`src/rtl/mem_arb_pkg.sv`:
```
// Shared types and constants for the memory port arbiter.
package mem_arb_pkg;

  localparam int unsigned DEF_AW = 16;
  localparam int unsigned DEF_DW = 16;

  typedef enum logic [1:0] {
    IDLE   = 2'd0,
    ISSUE  = 2'd1,
    RDWAIT = 2'd2,
    ACK    = 2'd3
  } arb_state_e;

  typedef enum logic {
    OWNER_CPU = 1'b0,
    OWNER_EXT = 1'b1
  } owner_e;

  // Ext wins contention unless the CPU has been starved for a full burst.
  function automatic owner_e arb_pick(input logic cpu_req,
                                      input logic ext_req,
                                      input logic cpu_priority);
    owner_e win;
    if (ext_req && !cpu_req) begin
      win = OWNER_EXT;
    end else if (ext_req && cpu_req && !cpu_priority) begin
      win = OWNER_EXT;
    end else begin
      win = OWNER_CPU;
    end
    return win;
  endfunction

endpackage

```
`src/rtl/mem_arb_streak_ctr.sv`:
```
// Counts consecutive ext grants made while the CPU is waiting, so the
// arbiter can hand the CPU one slot after MAX_EXT_BURST of them.
module mem_arb_streak_ctr
  import mem_arb_pkg::*;
#(
  parameter int unsigned MAX_EXT_BURST = 4
) (
  input  logic clock,
  input  logic reset,
  input  logic grant_valid,
  input  logic grant_ext,
  input  logic cpu_req,
  output logic cpu_priority
);

  localparam int unsigned SW = $clog2(MAX_EXT_BURST + 1);
  localparam logic [SW-1:0] MAX_V = SW'(MAX_EXT_BURST);

  logic [SW-1:0] streak_d, streak_q;
  logic          cpu_priority_d, cpu_priority_q;

  // Next streak: bump on a contended ext grant (saturating), clear on any other grant.
  always_comb begin
    streak_d = streak_q;
    if (grant_valid) begin
      if (grant_ext && cpu_req) begin
        if (streak_q != MAX_V) begin
          streak_d = streak_q + SW'(1);
        end else begin
          streak_d = streak_q;
        end
      end else begin
        streak_d = {SW{1'b0}};
      end
    end else begin
      streak_d = streak_q;
    end
    cpu_priority_d = (streak_d == MAX_V);
  end

  // Streak register and its registered saturation flag.
  always_ff @(posedge clock or negedge reset) begin
    if (!reset) begin
      streak_q       <= {SW{1'b0}};
      cpu_priority_q <= 1'b0;
    end else begin
      streak_q       <= streak_d;
      cpu_priority_q <= cpu_priority_d;
    end
  end

  assign cpu_priority = cpu_priority_q;

endmodule

```
`src/rtl/mem_port_arbiter.sv`:
```
// Shares the single-port unified memory between the CPU controller and the
// external load/debug port. One strobe per transaction, one-cycle acks.
module mem_port_arbiter
  import mem_arb_pkg::*;
#(
  parameter int unsigned AW            = DEF_AW,
  parameter int unsigned DW            = DEF_DW,
  parameter int unsigned RD_LAT        = 1,
  parameter int unsigned MAX_EXT_BURST = 4
) (
  input  logic          clock,
  input  logic          reset,
  input  logic          cpu_req,
  input  logic          cpu_we,
  input  logic [AW-1:0] cpu_addr,
  input  logic [DW-1:0] cpu_wdata,
  output logic          cpu_ack,
  output logic [DW-1:0] cpu_rdata,
  input  logic          ext_req,
  input  logic          ext_we,
  input  logic [AW-1:0] ext_addr,
  input  logic [DW-1:0] ext_wdata,
  output logic          ext_ack,
  output logic [DW-1:0] ext_rdata,
  output logic [AW-1:0] mem_addr,
  output logic [DW-1:0] mem_wdata,
  output logic          mem_read,
  output logic          mem_write,
  input  logic [DW-1:0] mem_rdata,
  output logic          cpu_stall,
  output logic          busy
);

  localparam int unsigned   CW       = (RD_LAT > 1) ? $clog2(RD_LAT) : 1;
  localparam logic [CW-1:0] CNT_LOAD = CW'(RD_LAT - 1);

  arb_state_e    state_d, state_q;
  owner_e        owner_d, owner_q;
  logic          we_d, we_q;
  logic [AW-1:0] mem_addr_d, mem_addr_q;
  logic [DW-1:0] mem_wdata_d, mem_wdata_q;
  logic          mem_read_d, mem_read_q;
  logic          mem_write_d, mem_write_q;
  logic          cpu_ack_d, cpu_ack_q;
  logic          ext_ack_d, ext_ack_q;
  logic [DW-1:0] cpu_rdata_d, cpu_rdata_q;
  logic [DW-1:0] ext_rdata_d, ext_rdata_q;
  logic [CW-1:0] cnt_d, cnt_q;
  logic          busy_d, busy_q;

  owner_e        win_s;
  logic          we_sel_s;
  logic          grant_valid_s;
  logic          grant_ext_s;
  logic          cpu_priority_s;

  mem_arb_streak_ctr #(
    .MAX_EXT_BURST (MAX_EXT_BURST)
  ) u_streak (
    .clock        (clock),
    .reset        (reset),
    .grant_valid  (grant_valid_s),
    .grant_ext    (grant_ext_s),
    .cpu_req      (cpu_req),
    .cpu_priority (cpu_priority_s)
  );

  // Transaction FSM: arbitrate and latch in IDLE, strobe in ISSUE,
  // count out read latency in RDWAIT, pulse the owner's ack in ACK.
  always_comb begin
    state_d       = state_q;
    owner_d       = owner_q;
    we_d          = we_q;
    mem_addr_d    = mem_addr_q;
    mem_wdata_d   = mem_wdata_q;
    mem_read_d    = 1'b0;
    mem_write_d   = 1'b0;
    cpu_ack_d     = 1'b0;
    ext_ack_d     = 1'b0;
    cpu_rdata_d   = cpu_rdata_q;
    ext_rdata_d   = ext_rdata_q;
    cnt_d         = cnt_q;
    win_s         = OWNER_CPU;
    we_sel_s      = 1'b0;
    grant_valid_s = 1'b0;
    grant_ext_s   = 1'b0;

    case (state_q)
      IDLE: begin
        if (cpu_req || ext_req) begin
          win_s         = arb_pick(cpu_req, ext_req, cpu_priority_s);
          grant_valid_s = 1'b1;
          grant_ext_s   = (win_s == OWNER_EXT);
          owner_d       = win_s;
          if (win_s == OWNER_EXT) begin
            we_sel_s    = ext_we;
            mem_addr_d  = ext_addr;
            mem_wdata_d = ext_wdata;
          end else begin
            we_sel_s    = cpu_we;
            mem_addr_d  = cpu_addr;
            mem_wdata_d = cpu_wdata;
          end
          we_d        = we_sel_s;
          mem_write_d = we_sel_s;
          mem_read_d  = !we_sel_s;
          state_d     = ISSUE;
        end else begin
          state_d = IDLE;
        end
      end
      ISSUE: begin
        if (we_q) begin
          state_d = ACK;
          if (owner_q == OWNER_EXT) begin
            ext_ack_d = 1'b1;
          end else begin
            cpu_ack_d = 1'b1;
          end
        end else begin
          state_d = RDWAIT;
          cnt_d   = CNT_LOAD;
        end
      end
      RDWAIT: begin
        if (cnt_q == {CW{1'b0}}) begin
          state_d = ACK;
          if (owner_q == OWNER_EXT) begin
            ext_rdata_d = mem_rdata;
            ext_ack_d   = 1'b1;
          end else begin
            cpu_rdata_d = mem_rdata;
            cpu_ack_d   = 1'b1;
          end
        end else begin
          cnt_d = cnt_q - CW'(1);
        end
      end
      ACK: begin
        state_d = IDLE;
      end
      default: begin
        state_d = IDLE;
      end
    endcase

    busy_d = (state_d != IDLE);
  end

  // State, latched transaction and registered outputs.
  always_ff @(posedge clock or negedge reset) begin
    if (!reset) begin
      state_q     <= IDLE;
      owner_q     <= OWNER_CPU;
      we_q        <= 1'b0;
      mem_addr_q  <= {AW{1'b0}};
      mem_wdata_q <= {DW{1'b0}};
      mem_read_q  <= 1'b0;
      mem_write_q <= 1'b0;
      cpu_ack_q   <= 1'b0;
      ext_ack_q   <= 1'b0;
      cpu_rdata_q <= {DW{1'b0}};
      ext_rdata_q <= {DW{1'b0}};
      cnt_q       <= {CW{1'b0}};
      busy_q      <= 1'b0;
    end else begin
      state_q     <= state_d;
      owner_q     <= owner_d;
      we_q        <= we_d;
      mem_addr_q  <= mem_addr_d;
      mem_wdata_q <= mem_wdata_d;
      mem_read_q  <= mem_read_d;
      mem_write_q <= mem_write_d;
      cpu_ack_q   <= cpu_ack_d;
      ext_ack_q   <= ext_ack_d;
      cpu_rdata_q <= cpu_rdata_d;
      ext_rdata_q <= ext_rdata_d;
      cnt_q       <= cnt_d;
      busy_q      <= busy_d;
    end
  end

  assign mem_addr  = mem_addr_q;
  assign mem_wdata = mem_wdata_q;
  assign mem_read  = mem_read_q;
  assign mem_write = mem_write_q;
  assign cpu_ack   = cpu_ack_q;
  assign ext_ack   = ext_ack_q;
  assign cpu_rdata = cpu_rdata_q;
  assign ext_rdata = ext_rdata_q;
  assign busy      = busy_q;
  // Stall reacts to ext_req immediately so the CPU FSM holds off in the same cycle.
  assign cpu_stall = ext_req | ((owner_q == OWNER_EXT) && (state_q != IDLE));

endmodule

```
`config.mk`:
```
export PLATFORM = asap7
export DESIGN_NAME = mem_port_arbiter
export DESIGN_NICKNAME = d
export VERILOG_FILES = /design/src/rtl/mem_arb_pkg.sv /design/src/rtl/mem_arb_streak_ctr.sv /design/src/rtl/mem_port_arbiter.sv
export SDC_FILE = /design/constraint.sdc
export NUM_CORES = 1
export LEC_CHECK = 0
export ABC_AREA = 1
export BUFFER_PORTS_ARGS = -buffer_cell BUFx2_ASAP7_75t_R
export CAP_MARGIN = 20
export CORE_MARGIN = 1
export CORE_UTILIZATION = 40
export CORNER = TC
export DETAILED_ROUTE_END_ITERATION = 6
export GPL_TIMING_DRIVEN = 0
export HOLD_SLACK_MARGIN = 2.0
export MAX_ROUTING_LAYER = M5
export PLACE_DENSITY = 0.66
export SETUP_SLACK_MARGIN = 15.0
export SLEW_MARGIN = 20
export SYNTH_ARGS = -nofsm -noshare
export SYNTH_HDL_FRONTEND = slang
export SYNTH_HIERARCHICAL = 1
export SYNTH_MINIMUM_KEEP_SIZE = 0
export SYNTH_SLANG_ARGS = --single-unit
```
`constraint.sdc`:
```
# times in ps, capacitances in fF
create_clock -name clock -period 590 [get_ports clock]
set_input_delay 29.5 -clock clock [delete_from_list [all_inputs] [get_ports clock]]
set_output_delay 29.5 -clock clock [all_outputs]
set_load 1 [all_outputs]
```
==> flow_metrics.tcl, run 1 <==
set metrics [dict create \
    yosysMostFrequentCell "OAI21x1" \
    drt-total-wl_um 1460 \
    n_antenna_cell 0 \
    synth_top_cells_by_count "99 x OAI21x1, 82 x INVx1, 77 x DFFASRHQNx1, 75 x NAND2x1, 39 x NOR2x1" \
    cp_data_arrival_time_ps 352 \
    ctsResizeCount 0 \
    cts_tree "done" \
    critical_path_buf_inv_count 2 \
    total_power_mw 0.856 \
    worst-path-stages 10 \
    synth_area_leaders "DFFASRHQNx1 49%, OAI21x1 19%, NAND2x1 11%" \
    syn2layout_area_growth_pct 53.5 \
    cts-root-buf "BUFx4" \
    critPathLaunchType "flop" \
    drive_gt1_frac 0.448 \
    die_area_sq_um 201 \
    fin_nets 916 \
    path_max_fanout 10 \
    initial_utilization 0.412 \
    fmax_mhz 3330 \
    reg2reg_depth 10 \
    insertion_delay_ps 65 \
    cts_num_sinks 77 \
    fin_hold_ws_ps 6.50 \
    critical_path.top_delay_family "simple AND/OR/NAND/NOR gates" \
    cp_slowest_cell "DFFASRHQNx1" \
    worst_pin_slew_ps 144 \
    async_flop_share 1.00 \
    p_leak_nw 62.9 \
    coreArea_sq_um 144 \
    via_per_inst 5.50 \
    powerDensity_nw_per_um2 9390 \
    worstPathCellList "NAND2x1, NOR2x2, BUFx6f, NAND2x1, INVx1, NAND2x1, NOR2x1, AOI21x1, NAND2x2, NOR2x2" \
    synthFlopType "DFFASRHQNx1" \
    drc_errors 0 \
    hold_violations 0 \
    finalInstanceArea_sq_um 91.2 \
    setup.worst_path.end_class "flop" \
    yosysUniqueCellTypes 20 \
    grt.total_usage 0.118 \
    gp_congestion 0.585 \
    syn_area_sq_um 59.4 \
    rsz0062_at_grt "no" \
    ios 156 \
    htreeDepth 3 \
    hold_buffers 152 \
    fin_skew_ps 4.19 \
    maxCapViolCount 0 \
    detailed_place_hpwl_um 1040 \
    outcome "finished, final reports clean" \
    rows 44 \
    layout_min_cycle_time_ps 300 \
    placed_area_sq_um 77.2 \
    wl_per_cell_um 1.58 \
    clk_path_buf_depth 2 \
    reg2reg_from "state_q[0]$_DFF_PN0_" \
    dieHeight_um 14.2 \
    grt_max_degree 32 \
    setup_viol 0 \
    synth_warnings 33 \
    post-route-period-util 0.509 \
    drtAntennaViolNets 0 \
    firstDrtPassIters 3 \
    routed-via-count 5074 \
    setup.worst_path.class "flop to flop" \
    setup_tns_ps 0 \
    cts_inserted_buffers 9 \
    synthCells 418 \
    fill_cells 754 \
    yosysSeqAreaShare 0.491 \
    grt_overflow 0 \
    cts_setup_buffers 0 \
    grt_pass1_wl_um 2290 \
    clk_pin_slew_ps 28 \
    rr_endpoint "u_streak/cpu_priority$_DFF_PN0_" \
    grt_pass1_vias 5052 \
    critical_path.max_stage_delay_ps 78 \
    regArea_sq_um 29.2 \
    ir_drop_v 0.00242 \
    synth-seq-cells 77 \
    drtIter0Drc 97 \
    yosysTopAreaCell "DFFASRHQNx1" \
    syn_avg_cell_area_sq_um 0.142 \
    io_buffers 155 \
    hold_class "input port to asynchronous set/reset pin" \
    required_ps 642 \
    cpMostUsedCell "NAND2x1" \
    multi_input_area_sq_um 24.1 \
    die_x_um 14.2 \
    synth_top_cell_area_share 0.491 \
    slew_headroom 0.549 \
    slew_violations 0 \
    ff2ff_setup_slack_ps 290 \
]
-- cells in the final DEF, fill, tap and decap left out, types with 3 or more instances in the layout --
cell type	netlist	layout
DFFASRHQNx1	77	77
INVx2	3	3
AOI21x1	5	5
AND2x2	3	3
INVx1	82	82
BUFx3	9	10
OAI21x1	99	99
BUFx4f	3	3
INVx6	0	3
BUFx2	0	323
NOR2x1	39	39
NAND2x1	75	75
BUFx4	0	9
BUFx6f	8	8
TIEHIx1	2	77
-- registers in the layout, indices dropped and copies added, names as in the netlist --
signal,count
cpu_rdata,16
ext_rdata,16
mem_read,1
mem_write,1
busy,1
mem_addr,16
u_streak/streak_q,3
owner_q,1
u_streak/cpu_priority,1
state_q,2
we_q,1
mem_wdata,16
ext_ack,1
cpu_ack,1
-- area by class of cell --
class / count / area share
plain buffers: 20 / 0.0253
clock buffers: 9 / 0.0101
clock inverters: 7 / 0.00800
inverters: 85 / 0.0413
multi-input cells: 234 / 0.264
flip-flops and latches: 77 / 0.320
well taps: 88 / 0.0281
tie cells: 77 / 0.0369
repair buffers: 326 / 0.266
-- tightest hold or removal path: stages --
cell     delay (ps)
BUFx2            13
BUFx2            16
BUFx3            21
BUFx16f          23
-- per-stage QoR --
stage	util	std cells	setup WS (ps)
global placement	0.530	736	291
global route	0.632	923	272
detailed placement	0.535	738	288
finish	0.632	923	290
floorplan	-	493	307
CTS	0.623	906	286
-- kinds of logic after synthesis --
logic type | Yosys count | synth area share
AOI/OAI and AO/OA | 107 | 0.210
and+or+nand+nor | 126 | 0.192
xor gates and xnor gates | 1 | 0.00295
buffers and inverters | 105 | 0.102
other | 2 | 0.00147
DFF | 77 | 0.491
-- worst max path at each step --
stage	slack (ps)	to	from
finish	290	u_streak/cpu_priority$_DFF_PN0_	state_q[0]$_DFF_PN0_
global route	272	u_streak/cpu_priority$_DFF_PN0_	state_q[0]$_DFF_PN0_
CTS	286	u_streak/cpu_priority$_DFF_PN0_	state_q[0]$_DFF_PN0_
detailed placement	288	u_streak/cpu_priority$_DFF_PN0_	state_q[0]$_DFF_PN0_
global placement	291	u_streak/cpu_priority$_DFF_PN0_	state_q[0]$_DFF_PN0_
floorplan	307	u_streak/cpu_priority$_DFF_PN0_	state_q[0]$_DFF_PN0_
-- power breakdown --
group          internal, mW  total, mW  switching (mW)
clock                0.0350     0.0985          0.0635
sequential            0.257      0.298          0.0416
combinational         0.217      0.460           0.242
total                 0.509      0.856           0.347
-- metal layers --
metal  GRT usage  part of all wire  vias up  wire length (um)
M1             -                 -     2006                 -
M2         0.186              0.34     2679               501
M3         0.182              0.49      303               712
M4        0.0377              0.11       86               154
M5        0.0379             0.061        0                89
M6             -                 0        0                 0
M7             -                 0        -                 0
Note: power is estimated with default switching activity, not from simulation.
==> run 2: changes to the inputs <==
--- a/config.mk
+++ b/config.mk
@@ -15,7 +15,7 @@
 export GPL_TIMING_DRIVEN = 0
 export HOLD_SLACK_MARGIN = 2.0
 export MAX_ROUTING_LAYER = M5
-export PLACE_DENSITY = 0.66
+export PLACE_DENSITY = 0.69
 export SETUP_SLACK_MARGIN = 15.0
 export SLEW_MARGIN = 20
 export SYNTH_ARGS = -nofsm -noshare
==> constraint.sdc (replaced) <==
# times in ps, capacitances in fF
create_clock -name clock -period 250 [get_ports clock]
set_input_delay 12.5 -clock clock [delete_from_list [all_inputs] [get_ports clock]]
set_output_delay 12.5 -clock clock [all_outputs]
set_load 1 [all_outputs]
==> run 2 against run 1 <==
Against the previous run: fmax up 21%; total power grew 140%; via count up 9.0%; first-iteration DRC count decreased by 22%; utilization rose by 4.8 points; cell area rose by 7.6%; cell count rose by 8.8%; critical path depth stayed put; register-to-register slack got worse by 290 ps; clock-buffer cell count rose by 3; sequential share of layout area decreased by 2.3 points; sequential power increased by 140%.
==> flow_metrics.tcl, run 2 (same netlist as run 1, synthesis figures left out) <==
set metrics [dict create \
    outcome "finished, final reports clean" \
    worstHoldStart "ext_wdata[15]" \
    setup.worst_path.end_class "flop" \
    insertion_delay_ps 64 \
    grt_pass1_vias 5120 \
    clk_path_buf_depth 2 \
    layout_min_cycle_time_ps 248 \
    detailed_place_hpwl_um 1020 \
    drtIter0Drc 76 \
    maxCapViolCount 0 \
    min_path_cells 5 \
    fin_hold_ws_ps 4.92 \
    worst_slack_ps 2.23 \
    grt_overflow 0 \
    critical_path.max_stage_delay_ps 67 \
    total_power_mw 2.02 \
    drive_gt1_frac 0.502 \
    cp_data_arrival_time_ps 295 \
    io_buffers 155 \
    reg2reg_depth 10 \
    rows 44 \
    hold_class "input port to flop" \
    ir_drop_v 0.00540 \
    worstPathCellList "NAND2x1, NOR2x2, BUFx6f, NAND2x2, INVx2, NAND2x2, NOR2x1, AOI21x1, NAND2x2, NOR2x2" \
    required_ps 297 \
    wl_per_cell_um 1.63 \
    rsz0062_at_grt "yes" \
    cts_num_sinks 77 \
    syn2layout_area_growth_pct 65.2 \
    cts-root-buf "BUFx4" \
    cts_inserted_buffers 9 \
    setup.worst_path.class "flop to flop" \
    drt-total-wl_um 1630 \
    initial_utilization 0.412 \
    n_antenna_cell 0 \
    routed-via-count 5532 \
    slew_headroom 0.692 \
    grt.total_usage 0.119 \
    via_per_inst 5.51 \
    p_leak_nw 70.8 \
    grt_max_degree 34 \
    hold_violations 0 \
    cpMostUsedCell "NAND2x2" \
    mostFrequentLayoutCell "BUFx2" \
    dieHeight_um 14.2 \
    most-common-layout-cells "395 x BUFx2, 99 x OAI21x1, 80 x INVx1, 77 x DFFASRHQNx1, 77 x TIEHIx1" \
    rr_endpoint "u_streak/cpu_priority$_DFF_PN0_" \
    grt_pass1_wl_um 2330 \
    pre_cts_ws_ps -32.6 \
    fill_cells 665 \
    fin_nets 997 \
    worst_pin_slew_ps 98.4 \
    die_x_um 14.2 \
    cp_slowest_cell "DFFASRHQNx1" \
    coreArea_sq_um 144 \
    drtAntennaViolNets 0 \
    post-route-period-util 0.991 \
    ios 156 \
    post-route-util 0.680 \
    min_to "mem_wdata[15]$_DFFE_PN0P_" \
    fmax_mhz 4040 \
    firstDrtPassIters 4 \
    die_area_sq_um 201 \
    powerDensity_nw_per_um2 20600 \
    slew_violations 0 \
    path_max_fanout 3 \
    cts_tree "done" \
    ff2ff_setup_slack_ps 2 \
    htreeDepth 3 \
    drc_errors 0 \
    critPathLaunchType "flop" \
    clk_pin_slew_ps 26 \
    setup_viol 0 \
    fin_skew_ps 4.34 \
    gp_congestion 0.611 \
    reg2reg_from "state_q[1]$_DFF_PN0_" \
]
==> run 2: cell count changes in the layout (fill, tap and decap cells not counted), moves of 2 or more <==
| cell | change |
|---|---|
| INVx5 | -2 |
| INVx4 | +3 |
| BUFx2 | +72 |
| BUFx3 | +6 |
| NAND2x2 | +3 |
| INVx1 | -2 |
| INVx6 | -3 |
| NAND2x1 | -3 |
| BUFx12f | +3 |
| BUFx10 | +2 |
==> run 2: per-layer routing <==
layer	global-route usage	vias to the layer above	wire length, um
M1	-	2169	-
M2	0.197	2895	564
M3	0.178	398	806
M4	0.0411	70	182
M5	0.0330	0	80
M6	-	0	0
M7	-	-	0
==> run 2: final cells by class <==
class                      count  area, sq um  area share
buffer                        19         2.74      0.0279
clock inverter                 4        0.350     0.00357
clock buffer                  12         1.40      0.0143
tap                           88         2.57      0.0262
sequential                    77         29.2       0.298
timing repair buffer         408         30.4       0.310
multi-input combinational    234         24.2       0.247
inverter                      85         3.82      0.0389
tie                           77         3.37      0.0343
==> run 2: worst max path at each step <==
stage / startpoint / end / cells after the start
global placement: state_q[0]$_DFF_PN0_ / u_streak/cpu_priority$_DFF_PN0_ / 10
detailed placement: state_q[0]$_DFF_PN0_ / u_streak/cpu_priority$_DFF_PN0_ / 10
CTS: state_q[1]$_DFF_PN0_ / u_streak/cpu_priority$_DFF_PN0_ / 10
global route: state_q[0]$_DFF_PN0_ / u_streak/cpu_priority$_DFF_PN0_ / 10
floorplan: state_q[0]$_DFF_PN0_ / u_streak/cpu_priority$_DFF_PN0_ / 10
finish: state_q[1]$_DFF_PN0_ / u_streak/cpu_priority$_DFF_PN0_ / 10
==> run 2: report_power, final <==
part,switching (mW),internal (mW),leakage [nW]
registers,0.0967,0.606,13.1
logic,0.578,0.495,55.6
clock network,0.135,0.110,2.17
total,0.809,1.21,70.8
==> run 2: worst max-delay path: cells and delay by family (launching register included) <==
kind | cells | cell delay, ps
flip-flops | 1 | 67
AND/OR/NAND/NOR | 7 | 108
AO/OA/AOI/OAI | 1 | 22
buffers and inverters | 2 | 32
==> run 2: repair_timing <==
item,4_1_cts,5_1_grt
endpoints found under the setup margin,33,33
hold endpoints to repair,112,32
setup buffers,8,2
hold buffers,153,87
cloned,1,0
gates resized for setup,12,3
pin swaps,7,0
==> run 2: through the flow <==
stage	instance area, sq um	TNS [ps]	cells
finish	98.1	0	1004
global placement	76.9	-43.0	736
floorplan	63.0	-14.3	493
CTS	91.4	0	915
detailed placement	77.5	-62.4	738
global route	98.1	-10.0	1004
